File: config.mk
export PLATFORM = ihp-sg13g2
export DESIGN_NAME = pipe_stage_chain
export DESIGN_NICKNAME = d
export VERILOG_FILES = /design/src/rtl/pipe_stage_chain.sv
export SDC_FILE = /design/constraint.sdc
export NUM_CORES = 1
export LEC_CHECK = 0
export BUFFER_PORTS_ARGS = -buffer_cell sg13g2_buf_4
export CORE_MARGIN = 17
export CORE_UTILIZATION = 50
export CTS_CLUSTER_SIZE = 5
export DETAILED_ROUTE_END_ITERATION = 8
export PLACE_DENSITY = 0.78
export SLEW_MARGIN = 15
export SYNTH_ARGS = -nofsm -noshare
export SYNTH_HDL_FRONTEND = slang
export SYNTH_SLANG_ARGS = --single-unit
File: constraint.sdc
create_clock -name clk -period 1.8 [get_ports clk]
set_clock_uncertainty 0.2 [all_clocks]
set_input_delay 0.36 -clock clk [delete_from_list [all_inputs] [get_ports clk]]
set_output_delay 0.36 -clock clk [all_outputs]
set_load 0.01 [all_outputs]
File: src/rtl/pipe_stage_chain.sv
// pipe_stage_chain: generic chain of STAGES register slices carrying a DATA_W
// payload with a ready/valid handshake, bubble collapse, synchronous flush
// and an occupancy count.
//
// Build option: define PIPE_STAGE_CHAIN_SKID_EN to place a one-entry skid
// register ahead of slice 0. in_ready then comes from a register instead of
// the combinational out_ready path, and capacity grows to STAGES+1.
module pipe_stage_chain #(
    parameter int                DATA_W      = 32,
    parameter int                STAGES      = 1,
    parameter logic [DATA_W-1:0] CLEAR_VALUE = '0
) (
    input  logic                          clk,
    input  logic                          reset_n,
    input  logic                          flush,
    input  logic                          in_valid,
    output logic                          in_ready,
    input  logic [DATA_W-1:0]             in_data,
    output logic                          out_valid,
    input  logic                          out_ready,
    output logic [DATA_W-1:0]             out_data,
    output logic [$clog2(STAGES+2)-1:0]   occupancy
);

    localparam int OCC_W = $clog2(STAGES + 2);

    // Slice state; index 0 is the input side, STAGES-1 drives the outputs.
    logic [STAGES-1:0] valid_reg;
    logic [DATA_W-1:0] data_reg [STAGES];
    logic [STAGES-1:0] valid_next;
    logic [DATA_W-1:0] data_next [STAGES];

    // ready[k]: slice k may load this cycle (it is empty or its content moves on).
    logic [STAGES-1:0] ready;

    // What each slice would load: the previous slice, or the head for slice 0.
    logic [STAGES-1:0] src_valid;
    logic [DATA_W-1:0] src_data [STAGES];

    // Entry offered to slice 0 (new input, or the skid entry when present).
    logic              head_valid;
    logic [DATA_W-1:0] head_data;

    logic              in_fire;
    logic              out_fire;
    logic [OCC_W-1:0]  occ_reg;
    logic [OCC_W-1:0]  occ_next;

`ifdef PIPE_STAGE_CHAIN_SKID_EN
    logic              skid_valid_reg;
    logic [DATA_W-1:0] skid_data_reg;
`endif

    // Per-slice ready and source wiring. ready[k] is written as "not every
    // slice from k to the output is full, or the output drains" which is the
    // unrolled form of ready[k] = !valid[k] || ready[k+1]; it avoids a
    // self-referencing vector while producing the same combinational chain.
    for (genvar gi = 0; gi < STAGES; gi++) begin : g_slice
        assign ready[gi] = out_ready || !(&valid_reg[STAGES-1:gi]);
        if (gi == 0) begin : g_head
            assign src_valid[gi] = head_valid;
            assign src_data[gi]  = head_data;
        end else begin : g_link
            assign src_valid[gi] = valid_reg[gi-1];
            assign src_data[gi]  = data_reg[gi-1];
        end
    end

`ifdef PIPE_STAGE_CHAIN_SKID_EN
    // in_ready depends only on the skid register, so the out_ready -> in_ready
    // path is cut; the skid entry has priority over new input into slice 0.
    assign in_ready   = reset_n && !flush && !skid_valid_reg;
    assign in_fire    = in_valid && in_ready;
    assign head_valid = skid_valid_reg || in_fire;
    assign head_data  = skid_valid_reg ? skid_data_reg : in_data;

    // Skid register: catch an accepted input slice 0 cannot take, drain it
    // as soon as slice 0 becomes ready.
    always_ff @(posedge clk or negedge reset_n) begin
        if (!reset_n) begin
            skid_valid_reg <= 1'b0;
            skid_data_reg  <= CLEAR_VALUE;
        end else if (flush) begin
            skid_valid_reg <= 1'b0;
            skid_data_reg  <= CLEAR_VALUE;
        end else if (skid_valid_reg) begin
            if (ready[0]) begin
                skid_valid_reg <= 1'b0;
            end
        end else if (in_fire && !ready[0]) begin
            skid_valid_reg <= 1'b1;
            skid_data_reg  <= in_data;
        end
    end
`else
    // Without a skid stage the input is accepted exactly when slice 0 can load.
    assign in_ready   = reset_n && !flush && ready[0];
    assign in_fire    = in_valid && in_ready;
    assign head_valid = in_fire;
    assign head_data  = in_data;
`endif

    // Consumer ignores out_valid during flush, so no output transfer is counted.
    assign out_valid = valid_reg[STAGES-1];
    assign out_data  = data_reg[STAGES-1];
    assign out_fire  = out_valid && out_ready && !flush;

    // Next slice contents: a ready slice takes its source; data only loads
    // when the incoming entry is valid so out_data keeps the last real value.
    always_comb begin
        for (int k = 0; k < STAGES; k++) begin
            valid_next[k] = valid_reg[k];
            data_next[k]  = data_reg[k];
            if (ready[k]) begin
                valid_next[k] = src_valid[k];
                if (src_valid[k]) begin
                    data_next[k] = src_data[k];
                end
            end
        end
    end

    // Slice registers; flush squashes every in-flight entry.
    always_ff @(posedge clk or negedge reset_n) begin
        if (!reset_n) begin
            valid_reg <= '0;
            for (int k = 0; k < STAGES; k++) begin
                data_reg[k] <= CLEAR_VALUE;
            end
        end else if (flush) begin
            valid_reg <= '0;
            for (int k = 0; k < STAGES; k++) begin
                data_reg[k] <= CLEAR_VALUE;
            end
        end else begin
            valid_reg <= valid_next;
            for (int k = 0; k < STAGES; k++) begin
                data_reg[k] <= data_next[k];
            end
        end
    end

    // Occupancy follows the handshakes: +1 per input, -1 per output transfer.
    assign occ_next = occ_reg + OCC_W'(in_fire) - OCC_W'(out_fire);

    // Occupancy register, cleared by flush.
    always_ff @(posedge clk or negedge reset_n) begin
        if (!reset_n) begin
            occ_reg <= '0;
        end else if (flush) begin
            occ_reg <= '0;
        end else begin
            occ_reg <= occ_next;
        end
    end

    assign occupancy = occ_reg;

endmodule

# --- Yosys cells after proc, flatten, opt, wreduce, memory -nomap -nowiden ---
# Index checks and enable logic that the tools add are counted.
op_classes:
  mux: 6
  n_reduce_logical: 11
  n_addsub: 2
op_table:
  columns: ["op", "count"]
  rows:
  - ["2-to-1 mux 32 bit", 3]
  - ["logical AND 1 bit", 5]
  - ["nonzero test 2 bit", 2]
  - ["adder 2 x 1 -> 2 bit", 1]
  - ["logical NOT 1 bit", 2]
  - ["2-to-1 mux 1 bit", 2]
  - ["2-to-1 mux 2 bit", 1]
  - ["AND reduction 2 bit", 1]
  - ["subtractor 2 x 1 -> 2 bit", 1]
  - ["logical OR 1 bit", 1]
totals:
  register_bits: 35

# --- Longest topological paths before layout ---
# Gate-level depths: netlist (run 1).
logic_depth:
  depth_word: 7
  depth_mapped: 6
  ltp_nobuf: 3

# --- Worst setup path after synthesis (run 1) ---
# Ideal clock, no wire load.
synth_timing:
  path_type: "input port to output port"
  from: "input out_ready"
  to: "output in_ready"
  cell_stages: 5
  t_arrival_ps: 780
  required_ps: 1240
  path_slack_ps: 460
  n_path_buf: 3
  path_cell_list: "nor2b_1 -> buf_2 -> buf_4 -> buf_8 -> nor3_1"
synth_via:
  elab_chain_len: 2
synth_lines:
  columns: ["item", "line_no", "source"]
  rows:
  - ["start, declared", "20", "input logic out_ready,"]
  - ["logical OR 1 bit", "59", "assign ready[gi] = out_ready || !(&valid_reg[STAGES-1:gi]);"]
  - ["logical AND 1 bit", "97", "assign in_ready = reset_n && !flush && ready[0];"]
  - ["end, declared", "17", "output logic in_ready,"]
# No other way between the ends.

# --- Worst setup path after layout (run 1) ---
layout_timing:
  from: "input flush"
  to: "output in_ready"
layout_via:
  elab_chain_len: 3
layout_lines:
  columns: ["item", "line_no", "source"]
  rows:
  - ["start, declared", "15", "input logic flush,"]
  - ["logical NOT 1 bit", "97", null]
  - ["logical AND 1 bit (2 in a row)", "97", null]
# No other way between the ends.

==> impl_metrics.ini, run 1 <==
[cts]
cts_tree = built
cts.reportedPaths.clkPinSlew_ns = 0.04
cts_max_level = 3
cts_setup_buffers = 0
cts_hold_buf = 0
clock_latency_ns = 0.21
clock_sinks = 35
cts_resized = 0
clockRootBuffer = buf_4
cts-buffers-inserted = 9
clock_path_buffers = 2

[pwr]
p_per_area_mw_per_mm2 = 359
leakage_nw = 149
ir_drop_mv = 2.39

[setup_path]
crit_fanout = 8
slowest_stage = buf_1
worstPathRequired_ns = 1.24
cp.arrival_ns = 0.82
cpPeakStageDelay_ns = 0.14
worstSetupPathType = in -> out
crit_top_cell = buf_4
crit_path_start_kind = input pin
end_kind = output port
cp_cell_sequence = buf_4, buf_1, nor3_1, buf_4

[global_routing]
grt_pass1_vias = 1735
grt_pass1_wl_um = 10800
antenna_found_initial = 0
grt_max_degree = 9
grt.total_usage_pct = 7.15
grt_overflow_total = 0

[sta]
fmax_ghz = 0.724
drv_fanout = 0
post-route-period-util_pct = 76.7
worst_pin_slew_ns = 0.224
drv_slew = 0
slew_headroom_pct = 91.1
layout_setup_ws_ns = 0.419
fin_setup_tns_ns = 0
finalCriticalPeriod_ns = 1.38
holdWs_ns = 0.112
rsz0062_at_grt = false
setup_viol = 0
hold_viol_final = 0

[cells_and_area]
antenna_cells = 0
layout-drive-gt1-share_pct = 26.9
regArea_mm2 = 0.00171
finalNetCount = 339
multi_input_area_mm2 = 0.00117
syn_to_final_growth_pct = 37.6
fillCellCount = 307

[floorplan]
die-area_mm2 = 0.0133
start_util_pct = 51.7
core_mm2 = 0.00640
tap_cells = 0
std_cell_rows = 21
pin_count = 73
die_h_um = 115
fp.dieW_um = 115

[routing]
via_count = 1631
drtPass1Iterations = 4
drt_iter0_markers = 75
wl_um = 6540
drc_errors = 0
via_per_inst = 5.35
drtAntennaViolNets = 0
wl_per_cell_um = 21.4

[logic_synthesis]
syn_area_mm2 = 0.00331
synth.net_count = 237
syn_inst = 200
yosysTopAreaCellShare_pct = 51.8
synth_area_leader_cell = dfrbpq_1
synth.distinct_cells = 16
yosysWarningCount = 1
synth-seq-area-share_pct = 51.8
ys.flop_type = dfrbpq_1
synth_area_leaders = dfrbpq_1 52%, or3_1 12%, o21ai_1 9.0%, a21oi_1 8.8%, inv_1 5.4%
ys_seq_elements = 35
avgSynthCellArea_um2 = 16.5

[hold_path]
min_path_type = reg -> reg

[outcome]
status = complete, no violations

[placement]
gp_congestion = 0.502
preCtsSetupSlack_ns = 0.286
numPortBuffers = 72
hpwl_um = 5350

[job]
cap_violations = 0
[placed cells by master (no fill, tap or decap), drive strengths merged]
| master | n |
|---|---|
| or3 | 32 |
| mux2 | 4 |
| dfrbpq | 35 |
| a21oi | 32 |
| nand3b | 2 |
| nor2 | 2 |
| nor3 | 1 |
| buf | 120 |
| nand2b | 2 |
| nand2 | 1 |
| inv | 38 |
| o21ai | 33 |
| nor2b | 3 |
[layer usage]
layer	track usage (%)	routed length, µm	vias up
Metal4	0	81	0
Metal1	-	-	905
Metal5	0	0	-
Metal3	10.6	2730	26
Metal2	19.2	3730	700
[critical path: cells and delay by family]
kind | cells | cell delay [ns]
buffers and inverters | 3 | 0.32
AND/OR/NAND/NOR | 1 | 0.14
[Yosys cell counts, drive strengths merged (2+ instances only)]
master and n:
nand3b 2, nand2b 2, nor2b 3, nor2 2
buf 20, a21oi 32, dfrbpq 35, o21ai 33
inv 33, or3 32, mux2 4
[area by class of cell]
type / instances / area share [%]
multi-input cells: 112 / 25.7
clock buffers: 9 / 2.87
inverters: 33 / 3.95
flip-flops and latches: 35 / 37.7
repair buffers: 111 / 29.2
clock inverters: 5 / 0.598
[flip-flops by register name (all words and copies together) (netlist names)]
signal,flops
out_data,32
occupancy,2
out_valid,1
[power by group]
part / switching, mW / internal, mW
logic: 0.0726 / 0.0950
clock network: 0.181 / 0.191
registers: 0.0113 / 1.08
[final timing paths]
kind	startpoint	cells after the start	end	slack [ns]
worst max-delay path	flush	4	in_ready	0.42
min in group asynchronous	reset_n	1	occupancy[1]	0.14
max in group asynchronous	reset_n	4	out_data[27]	0.53
worst min-delay path	out_data[11]	2	out_data[11]	0.11
worst min register to register	out_data[11]	2	out_data[11]	0.11
worst max register to register	out_valid	6	out_data[15]	0.44
[cell families (layout without fill, tap and decap cells)]
| family | after synthesis | count (layout) | synth area share [%] |
|---|---|---|---|
| compound gates | 65 | 65 | 17.8 |
| mux | 4 | 4 | 2.19 |
| flops | 35 | 35 | 51.8 |
| buf+inv | 53 | 158 | 12.8 |
| simple gates | 43 | 43 | 15.4 |
[through the flow]
stage	total power, mW	cell area (µm²)	instances	util (%)
floorplan	1.18	3310	200	-
detailed placement	1.28	4390	291	68.7
global placement	1.27	4390	291	68.7
CTS	1.65	4550	305	71.1
global route	1.69	4550	305	71.1
finish	1.63	4550	305	71.1
Note: power is estimated with default switching activity, not from simulation.
==> inputs of run 2 (changes only) <==
==> constraint.sdc (replaced) <==
create_clock -name clk -period 1.43 [get_ports clk]
set_clock_uncertainty 0.2 [all_clocks]
set_input_delay 0.286 -clock clk [delete_from_list [all_inputs] [get_ports clk]]
set_output_delay 0.286 -clock clk [all_outputs]
set_load 0.01 [all_outputs]
==> run 2 against run 1 <==
Net effect: sequential cell count unchanged; global-route usage fell by 0.068 points; combinational power increased by 26%; register-to-register slack got worse by 0.30 ns; power grew 26%; sequential power up 27%; worst hold slack got worse by 0.096 ns; core utilization increased by 0.20 points; via count fell by 0.61%; critical path depth up 1; routed wire length rose by 1.8%.
==> impl_metrics.ini, run 2 (same netlist as run 1, synthesis figures left out) <==
[outcome]
status = complete, no violations

[sta]
layout_setup_ws_ns = 0.136
drv_slew = 0
finalCriticalPeriod_ns = 1.29
hold_viol_final = 0
slew_headroom_pct = 91.7
fin_setup_tns_ns = 0
post-route-period-util_pct = 90.5
setup_viol = 0
drv_fanout = 0
fmax_ghz = 0.773
rsz0062_at_grt = false
worst_pin_slew_ns = 0.208

[cts]
cts_hold_buf = 0
cts.reportedPaths.clkPinSlew_ns = 0.04
clockRootBuffer = buf_4
clock_sinks = 35
cts-buffers-inserted = 9
clock_latency_ns = 0.22
cts_tree = built
clock_path_buffers = 2
cts_max_level = 3

[setup_path]
cpPeakStageDelay_ns = 0.24
worstPathRequired_ns = 1.32
path_delay_family = buffers and inverters
critPathBufInv = 2
cp_cell_sequence = nor2b_2, buf_1, buf_1, o21ai_1, a21oi_1
worstSetupPathType = reg -> reg
crit_path_start_kind = register
crit_fanout = 8
slowest_stage = dfrbpq_1
crit_top_cell = buf_1
cp.arrival_ns = 1.18
end_kind = register

[floorplan]
pin_count = 73
die_h_um = 115
std_cell_rows = 21
start_util_pct = 51.7
core_mm2 = 0.00640
die-area_mm2 = 0.0133
fp.dieW_um = 115
tap_cells = 0

[job]
cap_violations = 0

[global_routing]
grt.total_usage_pct = 7.09
grt_max_degree = 9
grt_overflow_total = 0
grt_pass1_vias = 1659
antenna_found_initial = 0
grt_pass1_wl_um = 10800

[placement]
preCtsSetupSlack_ns = 0.0137
numPortBuffers = 72
gp_congestion = 0.502
hpwl_um = 5490
postPlaceCellArea_mm2 = 0.00440

[pwr]
ir_drop_mv = 3.68
p_per_area_mw_per_mm2 = 452
p_total_mw = 2.06
leakage_nw = 148

[cells_and_area]
syn_to_final_growth_pct = 37.9
final_area_mm2 = 0.00457
mostFrequentLayoutCells = 82 x buf_4, 38 x inv_1, 36 x buf_1
finalNetCount = 339
final_common_cell = buf_4
antenna_cells = 0
utilization_pct = 71.3
largest_register_ff_count = 32
layout-drive-gt1-share_pct = 27.9

[routing]
route.metal3.wl_um = 2750
wl_per_cell_um = 21.8
wl_metal4_um = 52
via_count = 1621
metal2_length_um = 3850
via_per_inst = 5.31
drc_errors = 0
drtAntennaViolNets = 0
drt_iter0_markers = 62
wl_um = 6650
drtPass1Iterations = 4

[hold_path]
min_path_type = in -> reg
==> run 2: cell type report <==
type                       instances  area [µm²]
fill                             312        1840
sequential                        35        1710
timing repair buffer             111        1340
multi-input combinational        112        1170
inverter                          33         180
clock buffer                       9         131
clock inverter                     5        27.2
==> run 2: path summary, 6_finish.rpt <==
check / startpoint / end / cells past startpoint / slack, ns
setup / recovery: out_valid / out_data[2] / 5 / 0.14
hold / removal: flush / out_data[14] / 2 / 0.02
setup reg to reg: out_valid / out_data[2] / 5 / 0.14
hold reg to reg: out_data[12] / out_data[12] / 2 / 0.11
max in group asynchronous: reset_n / out_data[22] / 4 / 0.33
min in group asynchronous: reset_n / out_data[5] / 2 / 0.28
==> run 2: per-stage QoR <==
| step | hold slack (ns) | instances |
|---|---|---|
| floorplan | 0.111 | 200 |
| global placement | 0.0970 | 291 |
| detailed placement | 0.104 | 291 |
| CTS | 0.0152 | 305 |
| global route | 0.000898 | 305 |
| finish | 0.0156 | 305 |
==> run 2: report_power, final <==
group          internal, mW  total (mW)  switching (mW)
clock                 0.241       0.472           0.231
sequential             1.36        1.38          0.0148
combinational         0.121       0.212          0.0912
total                  1.73        2.06           0.337
==> run 2: what timing repair did <==
item | in CTS | in global routing
endpoints found under the setup margin | 0 | 2
setup buffers | 0 | 0
endpoints found under the hold margin | 0 | 0
resized for setup | 0 | 1
==> run 2: routing by layer <==
| metal | GRT usage, % | vias to the layer above | part of all wire (%) |
|---|---|---|---|
| Metal2 | 19.7 | 706 | 58 |
| Metal4 | 0 | 0 | 0.78 |
| Metal1 | - | 901 | - |
| Metal5 | 0 | - | 0 |
| Metal3 | 9.99 | 14 | 41 |
==> inputs of run 3 (changes only) <==
--- a/config.mk
+++ b/config.mk
@@ -10,6 +10,7 @@
 export CORE_UTILIZATION = 50
 export CTS_CLUSTER_SIZE = 5
 export DETAILED_ROUTE_END_ITERATION = 8
+export MAX_ROUTING_LAYER = Metal4
 export PLACE_DENSITY = 0.78
 export SLEW_MARGIN = 15
 export SYNTH_ARGS = -nofsm -noshare
==> run 3 against run 2 <==
Net effect: combinational power about the same; sequential share of layout area unchanged; first-iteration DRC count up 6.5%; power about the same; sequential cell count unchanged; worst hold slack better by 0.0030 ns; routed wire length down 0.14%; clock-buffer cell count unchanged; clock power about the same; die area unchanged; global-route usage up 2.8 points; setup slack better by 0.0029 ns.
==> impl_metrics.ini, run 3 (same netlist as run 1, synthesis figures left out) <==
[global_routing]
grt_pass1_wl_um = 10800
grt_pass1_vias = 1668
grtUsagemetal4_pct = 0
antenna_found_initial = 0
busiest_layer = Metal2
grt_overflow_total = 0
grt_use_metal3_pct = 10.2
grtUsagemetal2_pct = 19.4
grt_max_degree = 9
grt.total_usage_pct = 9.89

[setup_path]
cp.arrival_ns = 1.18
worstPathRequired_ns = 1.31
end_kind = register
cp_cell_sequence = nor2b_2, buf_1, buf_1, o21ai_1, a21oi_1
slowest_stage = dfrbpq_1
crit_path_start_kind = register
worstSetupPathType = reg -> reg
crit_top_cell = buf_1
cpPeakStageDelay_ns = 0.24
crit_fanout = 8

[sta]
worst_pin_slew_ns = 0.213
post-route-period-util_pct = 90.3
holdWs_ns = 0.0186
finalCriticalPeriod_ns = 1.29
rsz0062_at_grt = false
fmax_ghz = 0.775
setup_viol = 0
drv_fanout = 0
fin_setup_tns_ns = 0
drv_slew = 0
slew_headroom_pct = 91.5
hold_viol_final = 0

[cts]
clock_latency_ns = 0.22
cts.reportedPaths.clkPinSlew_ns = 0.04
cts_hold_buf = 0
cts-buffers-inserted = 9
clockRootBuffer = buf_4
cts_max_level = 3
cts_tree = built
clock_path_buffers = 2
clock_sinks = 35

[outcome]
status = complete, no violations

[placement]
postPlaceCellArea_mm2 = 0.00440
gp_congestion = 0.625
hpwl_um = 5490
numPortBuffers = 72

[cells_and_area]
layout-drive-gt1-share_pct = 27.9
syn_to_final_growth_pct = 37.9
fillCellCount = 312
final_common_cell = buf_4
mostFrequentLayoutCells = 82 x buf_4, 38 x inv_1, 36 x buf_1
antenna_cells = 0
largest_register_ff_count = 32
finalNetCount = 339
utilization_pct = 71.3
final_area_mm2 = 0.00457

[floorplan]
tap_cells = 0
std_cell_rows = 21
die_h_um = 115
fp.dieW_um = 115
start_util_pct = 51.7
core_mm2 = 0.00640
pin_count = 73
die-area_mm2 = 0.0133

[pwr]
p_total_mw = 2.06
ir_drop_mv = 3.68
leakage_nw = 148
p_per_area_mw_per_mm2 = 452

[hold_path]
min_path_type = in -> reg

[job]
cap_violations = 0

[routing]
drtAntennaViolNets = 0
wl_um = 6640
drt_iter0_markers = 66
via_per_inst = 5.36
via_count = 1634
drtPass1Iterations = 4
wl_per_cell_um = 21.8
drc_errors = 0
[run 3: critical path: cells and delay by family, from the launching register on]
family,cells,cell delay (ns)
buffers and inverters,2,0.34
AND/OR/NAND/NOR,1,0.19
AO/OA/AOI/OAI,2,0.20
flip-flops,1,0.24
[run 3: repair_timing]
action                                  in CTS  in global routing
resized for setup                            0                  1
endpoints found under the setup margin       0                  3
setup buffers                                0                  0
[run 3: final timing paths]
| kind | to | startpoint | cells after the start | slack [ns] |
|---|---|---|---|---|
| setup / recovery | out_data[2] | out_valid | 5 | 0.14 |
| max in group asynchronous | out_data[22] | reset_n | 4 | 0.33 |
| setup reg to reg | out_data[2] | out_valid | 5 | 0.14 |
| hold / removal | out_data[14] | flush | 2 | 0.02 |
| hold reg to reg | out_data[12] | out_data[12] | 2 | 0.11 |
| min in group asynchronous | out_data[5] | reset_n | 2 | 0.28 |
[run 3: layout make-up]
class,count,area (µm²),share of cell area (%)
flip-flops and latches,35,1710,37.6
multi-input cells,112,1170,25.7
inverters,33,180,3.93
repair buffers,111,1340,29.3
clock buffers,9,131,2.86
clock inverters,5,27.2,0.596
[run 3: routing by layer]
metal   vias to the layer above  wire, µm
Metal1                      902         -
Metal2                      717      3800
Metal3                       15      2800
Metal4                        0        41
Metal5                        -         0
[run 3: through the flow]
stage | setup slack [ns] | instances
floorplan | 0.238 | 200
global placement | 0.0745 | 291
detailed placement | 0.0137 | 291
CTS | 0.0580 | 305
global route | 0.0460 | 305
finish | 0.139 | 305
[run 3: power breakdown]
part | total, mW | internal, mW | switching (mW)
registers | 1.38 | 1.36 | 0.0148
clock network | 0.470 | 0.241 | 0.229
logic | 0.213 | 0.121 | 0.0913
total | 2.06 | 1.73 | 0.335
